File: config.mk
export PLATFORM = asap7
export DESIGN_NAME = dcache_flush_unit
export DESIGN_NICKNAME = d
export VERILOG_FILES = /design/src/rtl/dcache_flush_unit.sv
export SDC_FILE = /design/constraint.sdc
export NUM_CORES = 1
export LEC_CHECK = 0
export BUFFER_PORTS_ARGS = -buffer_cell BUFx4_ASAP7_75t_R
export CAP_MARGIN = 30
export CORE_MARGIN = 1
export CORE_UTILIZATION = 33
export CORNER = WC
export DETAILED_ROUTE_END_ITERATION = 6
export PLACE_DENSITY_LB_ADDON = 0.3
export SKIP_LAST_GASP = 1
export SYNTH_ARGS = -nofsm -noshare
export SYNTH_HDL_FRONTEND = slang
export SYNTH_SLANG_ARGS = --single-unit
File: constraint.sdc
# times in ps, capacitances in fF
create_clock -name clk_i -period 2500 [get_ports clk_i]
set_input_delay 250 -clock clk_i [delete_from_list [all_inputs] [get_ports clk_i]]
set_output_delay 250 -clock clk_i [all_outputs]
set_load 3 [all_outputs]
File: src/rtl/dcache_flush_unit.sv
// Flush responder for the write-back dcache: walks every set, writes back
// valid+dirty lines in ascending way order, invalidates the set, then acks.
module dcache_flush_unit #(
   parameter int unsigned NumSets  = 256,
   parameter int unsigned NumWays  = 8,
   parameter int unsigned TagW     = 44,
   parameter int unsigned LineOffW = 4,
   localparam int unsigned IndexW  = $clog2(NumSets),
   localparam int unsigned WayW    = (NumWays > 1) ? $clog2(NumWays) : 1,
   localparam int unsigned PAddrW  = TagW + IndexW + LineOffW
) (
   input  logic                    clk_i,
   input  logic                    rst_i,
   input  logic                    flush_req_i,
   output logic                    flush_ack_o,
   output logic                    busy_o,
   output logic                    tag_req_o,
   output logic [IndexW-1:0]       tag_idx_o,
   input  logic                    tag_gnt_i,
   input  logic [NumWays-1:0]      tag_valid_i,
   input  logic [NumWays-1:0]      tag_dirty_i,
   input  logic [NumWays*TagW-1:0] tag_rdata_i,
   output logic                    wb_valid_o,
   input  logic                    wb_ready_i,
   output logic [PAddrW-1:0]       wb_addr_o,
   output logic [WayW-1:0]         wb_way_o,
   output logic                    inv_req_o,
   output logic [IndexW-1:0]       inv_idx_o,
   output logic [NumWays-1:0]      inv_way_mask_o,
   input  logic                    inv_gnt_i
);

   typedef enum logic [2:0] {
      IDLE,
      READ_TAG,
      CHECK,
      WRITEBACK,
      INVALIDATE,
      DONE
   } state_t;

   state_t              state_q;
   logic [IndexW-1:0]   set_q;
   logic [NumWays-1:0]  pend_q;
   logic [TagW-1:0]     tags_q [NumWays];
   logic                ack_q;
   logic                busy_q;
   logic                tag_req_q;
   logic                wb_valid_q;
   logic                inv_req_q;

   logic [WayW-1:0]     wb_way;
   logic                wb_found;
   logic [NumWays-1:0]  pend_next;
   logic [NumWays-1:0]  dirty_lines;

   assign dirty_lines = tag_valid_i & tag_dirty_i;
   // Clearing the lowest set bit retires the way currently being written back
   assign pend_next   = pend_q & (pend_q - NumWays'(1));

   // Priority-encode the lowest pending way so writebacks go out in ascending order
   always_comb begin
      wb_way   = '0;
      wb_found = 1'b0;
      for (int unsigned w = 0; w < NumWays; w++) begin
         if (pend_q[w] && !wb_found) begin
            wb_way   = WayW'(w);
            wb_found = 1'b1;
         end
      end
   end

   // Flush walk FSM; every output flag is registered alongside the state
   always_ff @(posedge clk_i or posedge rst_i) begin
      if (rst_i) begin
         state_q    <= IDLE;
         set_q      <= '0;
         pend_q     <= '0;
         ack_q      <= 1'b0;
         busy_q     <= 1'b0;
         tag_req_q  <= 1'b0;
         wb_valid_q <= 1'b0;
         inv_req_q  <= 1'b0;
         for (int unsigned w = 0; w < NumWays; w++) begin
            tags_q[w] <= '0;
         end
      end else begin
         case (state_q)
            IDLE: begin
               if (flush_req_i) begin
                  state_q   <= READ_TAG;
                  set_q     <= '0;
                  busy_q    <= 1'b1;
                  tag_req_q <= 1'b1;
               end
            end
            READ_TAG: begin
               if (tag_gnt_i) begin
                  state_q   <= CHECK;
                  tag_req_q <= 1'b0;
               end
            end
            CHECK: begin
               pend_q <= dirty_lines;
               for (int unsigned w = 0; w < NumWays; w++) begin
                  tags_q[w] <= tag_rdata_i[w*TagW +: TagW];
               end
               if (dirty_lines != '0) begin
                  state_q    <= WRITEBACK;
                  wb_valid_q <= 1'b1;
               end else begin
                  state_q   <= INVALIDATE;
                  inv_req_q <= 1'b1;
               end
            end
            WRITEBACK: begin
               if (wb_ready_i) begin
                  pend_q <= pend_next;
                  if (pend_next == '0) begin
                     state_q    <= INVALIDATE;
                     wb_valid_q <= 1'b0;
                     inv_req_q  <= 1'b1;
                  end
               end
            end
            INVALIDATE: begin
               if (inv_gnt_i) begin
                  inv_req_q <= 1'b0;
                  if (set_q == IndexW'(NumSets - 1)) begin
                     state_q <= DONE;
                     ack_q   <= 1'b1;
                  end else begin
                     state_q   <= READ_TAG;
                     set_q     <= set_q + IndexW'(1);
                     tag_req_q <= 1'b1;
                  end
               end
            end
            DONE: begin
               state_q <= IDLE;
               ack_q   <= 1'b0;
               busy_q  <= 1'b0;
            end
            default: begin
               state_q    <= IDLE;
               ack_q      <= 1'b0;
               busy_q     <= 1'b0;
               tag_req_q  <= 1'b0;
               wb_valid_q <= 1'b0;
               inv_req_q  <= 1'b0;
            end
         endcase
      end
   end

   assign flush_ack_o    = ack_q;
   assign busy_o         = busy_q;
   assign tag_req_o      = tag_req_q;
   assign tag_idx_o      = set_q;
   assign wb_valid_o     = wb_valid_q;
   assign wb_addr_o      = wb_valid_q ? {tags_q[wb_way], set_q, {LineOffW{1'b0}}} : '0;
   assign wb_way_o       = wb_valid_q ? wb_way : '0;
   assign inv_req_o      = inv_req_q;
   assign inv_idx_o      = set_q;
   assign inv_way_mask_o = {NumWays{inv_req_q}};

endmodule

==> results of run 1 <==
-- Yosys cell counts, drive strengths merged --
cell	instances	area [um2]
AND4	4	0.408
AO22	4	0.525
AO31	2	0.467
OR4	46	4.69
OR3	13	1.14
OAI21	9	1.05
DFFASRHQN	376	143
INV	377	16.5
AOI21	3	0.350
NAND2	16	1.40
NOR2	12	1.05
OR2	345	30.2
AOI22	2	0.292
AO221	5	0.729
AO211	172	40.1
AO32	8	0.933
TIELO	1	0.0437
AND5	1	0.117
AOI221	1	0.204
OAI22	1	0.146
OA211	179	20.9
OR5	2	0.233
NAND3	1	0.160
AND2	12	1.05
AO21	15	1.31
OA22	1	0.146
BUF	213	15.7
AND3	16	1.40
OA21	362	36.9
MAJ	1	0.131
TIEHI	1	0.0437
-- per-stage QoR --
step,std cells,total power [mW]
detailed placement,3148,0.851
finish,3191,0.962
global route,3191,0.999
floorplan,2579,0.736
global placement,3146,0.847
CTS,3191,0.967
-- layer usage --
metal	vias to the layer above	wire length (um)	GRT usage
M7	-	0	0
M1	8309	-	-
M3	1428	4060	0.177
M2	13000	3430	0.224
M6	0	3	0
M4	280	916	0.0277
M5	2	351	0.0230
-- state kept, by name, summed over array words and instances (netlist names) --
signal,cells
busy_o,1
flush_ack_o,1
inv_idx_o,8
inv_req_o,1
pend_q,8
state_q,3
tag_req_o,1
tags_q,352
wb_valid_o,1
-- logic make-up (layout without fill, tap and decap cells) --
group / Yosys count / in the layout / synth area share
AND/OR/NAND/NOR: 468 / 468 / 0.130
flip-flops: 376 / 376 / 0.444
other: 2 / 380 / 0.000273
adder cells (fa/ha/maj): 1 / 1 / 0.000409
buffers and inverters: 590 / 914 / 0.100
AO/OA/AOI/OAI: 764 / 764 / 0.324
-- where the power goes --
part | internal [mW] | switching [mW]
Combinational | 0.289 | 0.279
Clock | 0.0636 | 0.0515
Sequential | 0.250 | 0.0248
Total | 0.603 | 0.355
-- area by class of cell --
cell class / instances / area (um2)
clock buffer: 37 / 9.59
clock inverter: 6 / 0.510
fill: 4755 / 575
inverter: 377 / 16.5
multi-input combinational: 1233 / 146
sequential: 376 / 143
tap: 288 / 8.40
tie: 380 / 16.6
timing repair buffer: 494 / 50.5
-- worst max-delay path: stages, from the launching register on --
cell         delay, ps
DFFASRHQNx1        134
AND2x2              51
AO22x2             118
BUFx5              119
BUFx3              136
AO211x2             83
OA211x2             42
OR4x1               34
BUFx4               42
-- path summary, 6_finish.rpt --
| path | start | end | slack, ps | depth (start not counted) |
|---|---|---|---|---|
| setup / recovery | pend_q[2] | wb_addr_o[36] | 1271 | 8 |
| min in group asynchronous | rst_i | tags_q[73] | 152 | 2 |
| setup reg to reg | state_q[2] | tags_q[17] | 1694 | 4 |
| hold / removal | tags_q[43] | tags_q[43] | 102 | 2 |
| hold reg to reg | tags_q[43] | tags_q[43] | 102 | 2 |
| max in group asynchronous | rst_i | tags_q[48] | 1812 | 5 |
==> flow_summary.ini, run 1 <==
[yosys]
syn-cell-area_um2 = 321
seq_area_frac_synth = 0.444
ys_warn_count = 1
yosys.cell_types.count = 33
synth_cells = 2201
syn_avg_cell_area_um2 = 0.146
yosys_register_bits = 376

[clocking]
clock_sinks = 376
cts_made_buffers = 24
cts_tree = done
postCtsHoldBufs = 0
root_buffer = BUFx8
ctsLongestPathBuffers = 3
post_cts_resized = 0
clkLatencyLatePin_ps = 140
cts_setup_buffers = 0
cts_max_level = 1
clk_pin_slew_ps = 24

[die]
rows = 115
top_level_ports = 462
die_h_um = 33.2
initial_core_util = 0.332
dieArea_um2 = 1100
die_w_um = 33.2
core_area_um2 = 966

[timing]
slew_viol_final = 0
finalHoldViolations = 0
tns_ps = 0
rsz0062_at_grt = false
fmax_mhz = 814
worst_slew_pin_slew_ps = 291
fin_skew_ps = 12.9
setup_slack_ps = 1271
period_share = 0.491
finalCriticalPeriod_ps = 1229
timing.slew.headroom = 0.0913
setup_viol = 0
hold_ws_ps = 102

[run_status]
outcome = completed

[cells_and_area]
stdcell_area_um2 = 391
flow.area_growth_from_synthesis_pct = 21.8
final_cell_mix = 457 x BUFx4, 376 x INVx1, 376 x DFFASRHQNx1, 376 x TIEHIx1, 362 x OA21x2
nets = 3260
final_core_util = 0.405
final_common_cell = BUFx4
diodes = 0
drive_above_1_share = 0.556

[drt]
vias = 23100
drc_errors = 0
post_drt_via_cell_ratio = 7.23
routed_wl_mm = 8.76
ant_nets = 0
drt_iter0_markers = 630
first_pass_iters = 4
routedWlPerCell_um = 2.75

[critical_path]
worstPathMaxFanout = 50
cp.required_ps = 2250
setup.worst_path.end_class = output pin
crit_path_start_kind = flop
path_class = flop to output pin
cp.arrival_ps = 979

[pwr]
leakage_nw = 4050
power.density_nw_per_um2 = 2460
worst_ir_drop_vdd_uv = 907

[placed_design]
place_area_um2 = 381
numPortBuffers = 457
place.gp.congestion = 0.567
hpwl_mm = 6.37
dpl_worst_slack_ps = 1437

[global_route]
grt_first_pass_wirelength_mm = 12.7
track_usage = 0.0920
grt_max_degree = 91
grt_pass1_vias = 20600
overflow = 0

[hold_path]
hp-class = flop to flop

[flow_run]
drv_cap = 0
(Power assumes the default switching activity.)
==> run 2, diff against run 1 <==
--- a/config.mk
+++ b/config.mk
@@ -5,6 +5,7 @@
 export SDC_FILE = /design/constraint.sdc
 export NUM_CORES = 1
 export LEC_CHECK = 0
+export ABC_AREA = 1
 export BUFFER_PORTS_ARGS = -buffer_cell BUFx4_ASAP7_75t_R
 export CAP_MARGIN = 30
 export CORE_MARGIN = 1
==> constraint.sdc (replaced) <==
# times in ps, capacitances in fF
create_clock -name clk_i -period 1120 [get_ports clk_i]
set_input_delay 112 -clock clk_i [delete_from_list [all_inputs] [get_ports clk_i]]
set_output_delay 112 -clock clk_i [all_outputs]
set_load 3 [all_outputs]
==> run 2 against run 1 <==
  * Critical path type unchanged
  * Sequential power grew 120%
  * First-iteration DRC count shrank 4.6%
  * Wire length grew 8.8%
  * Largest power group unchanged
  * Combinational power grew 110%
  * Critical endpoint is now wb_addr_o[37]
  * Largest cell class unchanged
  * Synthesized cell count grew 14%
  * Flip-flop and latch count is the same
  * Clock power grew 130%
  * Synthesized area grew 7.9%
  * Die area grew 7.4%
==> flow_summary.ini, run 2 <==
[timing]
finalCriticalPeriod_ps = 1023
period_share = 0.914
setup_viol = 0
fmax_mhz = 977
worst_slew_pin_slew_ps = 288
fin_skew_ps = 14.3
tns_ps = 0
slew_viol_final = 0
timing.slew.headroom = 0.0987
finalHoldViolations = 0
rsz0062_at_grt = false

[die]
initial_core_util = 0.333
die_w_um = 34.4
die_h_um = 34.4
rows = 119
core_area_um2 = 1040
top_level_ports = 462
dieArea_um2 = 1180

[yosys]
synth_comb_area_leader = compound AO/OA/AOI/OAI gates
yosys.cell_types.count = 33
synth_compound_area_frac = 0.256
synthMostInstantiatedCell = INVx1
ys_warn_count = 1
synth.area.top_cells = DFFASRHQNx1 41%, OAI21x1 9.5%, NOR2x1 9.5%
async_flop_share = 1.00
synth-xor-area-share = 0.00232
yosys.area_share.simple = 0.216
syn_avg_cell_area_um2 = 0.138
synth_top_flop_cell = DFFASRHQNx1
seq_area_frac_synth = 0.412
synth_fa_ha_area_frac = 0
synth_cells = 2504
syn-cell-area_um2 = 346
yosys-top-cells-count = 387 x INVx1, 376 x DFFASRHQNx1, 376 x NOR2x1
yosys_register_bits = 376
yosysTopAreaCell = DFFASRHQNx1
synth_top_area_share = 0.412

[clocking]
cts_tree = done
cts_setup_buffers = 0
cts_max_level = 1
clkLatencyLatePin_ps = 141
ctsLongestPathBuffers = 3
clk_pin_slew_ps = 25
clock_sinks = 376
cts_made_buffers = 24
root_buffer = BUFx8

[global_route]
grt_pass1_vias = 22100
overflow = 0
grt_first_pass_wirelength_mm = 13.9
grt_max_degree = 102
track_usage = 0.0949

[cells_and_area]
flow.area_growth_from_synthesis_pct = 19.8
diodes = 0
largest-register = tags_q
nets = 3621
final_cell_mix = 457 x BUFx4, 385 x INVx1, 376 x DFFASRHQNx1, 376 x TIEHIx1, 375 x NOR2x1
largest_reg_flops = 352
final_common_cell = BUFx4
drive_above_1_share = 0.206

[drt]
ant_nets = 0
routedWlPerCell_um = 2.67
routed_wl_mm = 9.53
vias = 25000
drt_iter0_markers = 601
drc_errors = 0
first_pass_iters = 4
post_drt_via_cell_ratio = 7.02

[hold_path]
hp-class = input port to flop

[critical_path]
critPathCapture = wb_addr_o[37]
crit_slowest_cell = DFFASRHQNx1
worstPathMaxFanout = 46
cp-startpoint = pend_q[4]
cp.required_ps = 1008
path_common_cell = NAND2x2
critical-path-max-stage-delay_ps = 121
path_class = flop to output pin
r2r_start = state_q[2]
path_cells = NAND2x2 > INVx2 > AO21x1 > AND2x4 > INVx8 > BUFx6f > AOI21x1 > OAI21x1 > NAND2x2 > BUFx4
setup.worst_path.end_class = output pin
cp.arrival_ps = 911
r2r-end = tags_q[68]
ff2ff_path_depth = 6
crit_path_start_kind = flop
r2r_setup_slack_ps = 481

[placed_design]
place.gp.congestion = 0.560
hpwl_mm = 7.08
numPortBuffers = 457

[run_status]
outcome = completed

[pwr]
worst_ir_drop_vdd_uv = 2090
total_power_mw = 2.05
leakage_nw = 4000
power.density_nw_per_um2 = 4950

[flow_run]
drv_cap = 0
run 2: changes by cell type after synthesis, sizes merged, moves of 172 or more:
cell,delta
NOR2,+368
AO21,+357
OA21,-353
OR2,-343
OAI21,+274
AOI21,+180
OA211,-179
NAND3,+178
AO211,-172
run 2: metrics by stage:
| stage | instances | instance area [um2] | setup WS (ps) | hold WS [ps] | utilization |
|---|---|---|---|---|---|
| 6_report | 3563 | 415 | 96.8 | 11.2 | 0.399 |
| 3_5_place_dp | 3473 | 401 | 245 | 85.1 | 0.386 |
| 4_1_cts | 3554 | 414 | 82.4 | 0.0444 | 0.398 |
| 5_1_grt | 3563 | 415 | 65.4 | 0.0290 | 0.399 |
| 3_3_place_gp | 3473 | 401 | 256 | 84.8 | 0.386 |
| 2_1_floorplan | 2882 | 363 | 101 | 81.3 | - |
run 2: repair_timing:
item / in CTS / in global routing
setup endpoints to repair: 0 / 2
endpoints found under the hold margin: 37 / 9
hold buffers: 37 / 9
resized for setup: 0 / 1
run 2: layout make-up:
class / count / area [um2]
Clock buffer: 35 / 9.27
Clock inverter: 9 / 1.06
Fill cell: 5283 / 625
Inverter: 391 / 17.4
Multi-Input combinational cell: 1525 / 164
Sequential cell: 376 / 143
Tap cell: 298 / 8.69
Tie cell: 380 / 16.6
Timing Repair Buffer: 549 / 54.8
run 2: kinds of logic after synthesis:
kind of cell | after synthesis
compound gates | 853
other cells | 2
xor+xnor | 5
buf+inv | 601
flops | 376
simple gates | 667
run 2: per-layer routing:
layer | track usage | vias up | wire length, um
M6 | 0 | 0 | 0
M7 | 0 | - | 0
M2 | 0.254 | 14100 | 4110
M5 | 0.0262 | 2 | 420
M3 | 0.157 | 1536 | 3860
M1 | - | 9091 | -
M4 | 0.0365 | 266 | 1140
run 2: worst min-delay path by stage:
stage               startpoint          end  slack (ps)  cells past startpoint
2_1_floorplan      flush_ack_o  flush_ack_o          81                      1
3_3_place_gp       flush_ack_o  flush_ack_o          85                      1
3_5_place_dp       flush_ack_o  flush_ack_o          85                      1
4_1_cts        tag_rdata_i[54]  tags_q[274]        0.04                      2
5_1_grt        tag_rdata_i[73]  tags_q[293]        0.03                      2
6_report       tag_rdata_i[73]  tags_q[293]          11                      2
run 2: critical path: cells and delay by family (launching register included):
family | cells | cell delay [ps]
buffers and inverters | 4 | 229
DFF | 1 | 121
and+or+nand+nor | 3 | 132
AOI/OAI and AO/OA | 3 | 160
run 2: power breakdown:
| part | total (mW) | internal (mW) | switching, mW |
|---|---|---|---|
| registers | 0.610 | 0.499 | 0.110 |
| clock network | 0.259 | 0.139 | 0.119 |
| logic | 1.18 | 0.468 | 0.714 |
| total | 2.05 | 1.11 | 0.943 |
==> run 3, diff against run 2 <==
--- a/config.mk
+++ b/config.mk
@@ -8,6 +8,8 @@
 export ABC_AREA = 1
 export BUFFER_PORTS_ARGS = -buffer_cell BUFx4_ASAP7_75t_R
 export CAP_MARGIN = 30
+export CELL_PAD_IN_SITES_DETAIL_PLACEMENT = 0
+export CELL_PAD_IN_SITES_GLOBAL_PLACEMENT = 1
 export CORE_MARGIN = 1
 export CORE_UTILIZATION = 33
 export CORNER = WC
==> run 3 against run 2 <==
  * The run now ends with max-slew violations unresolved
  * Total power is 1.0% higher
  * Global-route usage is 0.11 points higher
  * Cell count is 4.2% higher
  * Worst setup slack worse by 14 ps
  * Sequential power hardly changed
  * First-iteration DRC count is 1.2% higher
  * Count of clock-buffer cells in the layout is 1 higher
  * Critical path type unchanged
  * Non-clock buffer count is 145 higher
  * Fmax is 1.4% lower
  * Sequential share of layout area is 0.91 points lower
  * Wire length is 1.4% higher
  * Utilization is 1.1 points higher
==> flow_summary.ini, run 3 (synthesis results as in run 2) <==
[run_status]
outcome = finished, violations left
violations = max-slew violations

[cells_and_area]
final_common_cell = BUFx4
nFillCells = 5408
final_core_util = 0.410
drive_above_1_share = 0.241
largest-register = tags_q
final_cell_mix = 457 x BUFx4, 385 x INVx1, 376 x DFFASRHQNx1, 376 x TIEHIx1, 375 x NOR2x1
final_cell_count_no_fill = 3711
nets = 3768
diodes = 0
stdcell_area_um2 = 426
largest_reg_flops = 352
flow.area_growth_from_synthesis_pct = 23.1

[critical_path]
crit_path_start_kind = flop
setup.worst_path.end_class = output pin
cp.arrival_ps = 925
cp.required_ps = 1008
path_cells = NAND2x2 > NOR3x1 > AOI21x1 > INVx4 > BUFx6f > OAI21x1 > AOI21x1 > OAI21x1 > NAND2x2 > BUFx4
cp.buffers_inverters = 3
path_class = flop to output pin
critical-path-max-stage-delay_ps = 129
worstPathMaxFanout = 45
crit_family = buffers and inverters
crit_slowest_cell = DFFASRHQNx1

[timing]
rsz0062_at_grt = false
slew_viol_final = 18
finalCriticalPeriod_ps = 1037
hold_ws_ps = 8.56
fin_skew_ps = 15.8
setup_viol = 0
period_share = 0.926
worst_slew_pin_slew_ps = 329
setup_slack_ps = 82.6
fmax_mhz = 964
finalHoldViolations = 0
tns_ps = 0
timing.slew.headroom = -0.0278

[placed_design]
place.gp.congestion = 0.562
dpl_worst_slack_ps = 262
dp.cells = 3476
place_area_um2 = 401
numPortBuffers = 457
hpwl_mm = 7.05

[pwr]
total_power_mw = 2.07
worst_ir_drop_vdd_uv = 2450
power.density_nw_per_um2 = 4870
leakage_nw = 4160

[clocking]
clk_pin_slew_ps = 24
clkLatencyLatePin_ps = 143
cts_tree = done
cts_max_level = 1
root_buffer = BUFx8
cts_setup_buffers = 0
post_cts_resized = 0
ctsLongestPathBuffers = 3
cts_made_buffers = 26
postCtsHoldBufs = 107
clock_sinks = 376

[drt]
vias = 25400
dr_wl_m4_um = 850
ant_nets = 0
m3_length_mm = 3.97
routed.top_layer = M5
m2_length_mm = 4.45
first_pass_iters = 4
routedWlPerCell_um = 2.60
routed_wl_mm = 9.67
post_drt_via_cell_ratio = 6.84
drc_errors = 0
drt_iter0_markers = 608

[die]
top_level_ports = 462
initial_core_util = 0.333
die_w_um = 34.4
rows = 119
die_h_um = 34.4
core_area_um2 = 1040
dieArea_um2 = 1180

[global_route]
grt_max_degree = 88
grt_pass1_vias = 22300
grt_first_pass_wirelength_mm = 14.1
overflow = 0
track_usage = 0.0960

[flow_run]
drv_cap = 0

[hold_path]
hp-class = input port to flop
run 3: cell count changes in the layout (fill, tap and decap cells not counted), moves of 2 or more:
| cell | before | now |
|---|---|---|
| BUFx6f | 9 | 11 |
| BUFx2 | 61 | 204 |
| BUFx5 | 15 | 17 |
| INVx3 | 3 | 1 |
| BUFx16f | 22 | 24 |
| INVx4 | 2 | 6 |
run 3: where the power goes:
group,total [mW],switching [mW],internal [mW],leakage [nW]
sequential,0.607,0.107,0.499,841
combinational,1.20,0.723,0.473,3090
clock,0.269,0.123,0.146,224
run 3: area by class of cell:
cell class,count,area [um2],share of cell area
multi-input cells,1525,164,0.386
inverters,391,17.4,0.0408
repair buffers,694,65.6,0.154
well taps,298,8.69,0.0204
clock buffers,36,9.61,0.0226
clock inverters,11,1.25,0.00294
flip-flops and latches,376,143,0.335
tie cells,380,16.6,0.0390
run 3: metal layers:
metal,vias to the layer above,GRT usage
M1,9386,-
M2,14300,0.267
M3,1407,0.160
M4,277,0.0270
M5,0,0.0231
M6,0,0
M7,-,0
run 3: path summary, 6_finish.rpt:
check	from	endpoint	slack, ps	cells past startpoint
setup / recovery	pend_q[2]	wb_addr_o[34]	83	10
hold reg to reg	flush_ack_o	flush_ack_o	86	1
setup reg to reg	state_q[2]	tags_q[102]	461	6
max in group asynchronous	rst_i	tags_q[16]	800	4
min in group asynchronous	rst_i	tags_q[216]	23	3
hold / removal	tag_rdata_i[3]	tags_q[311]	9	2
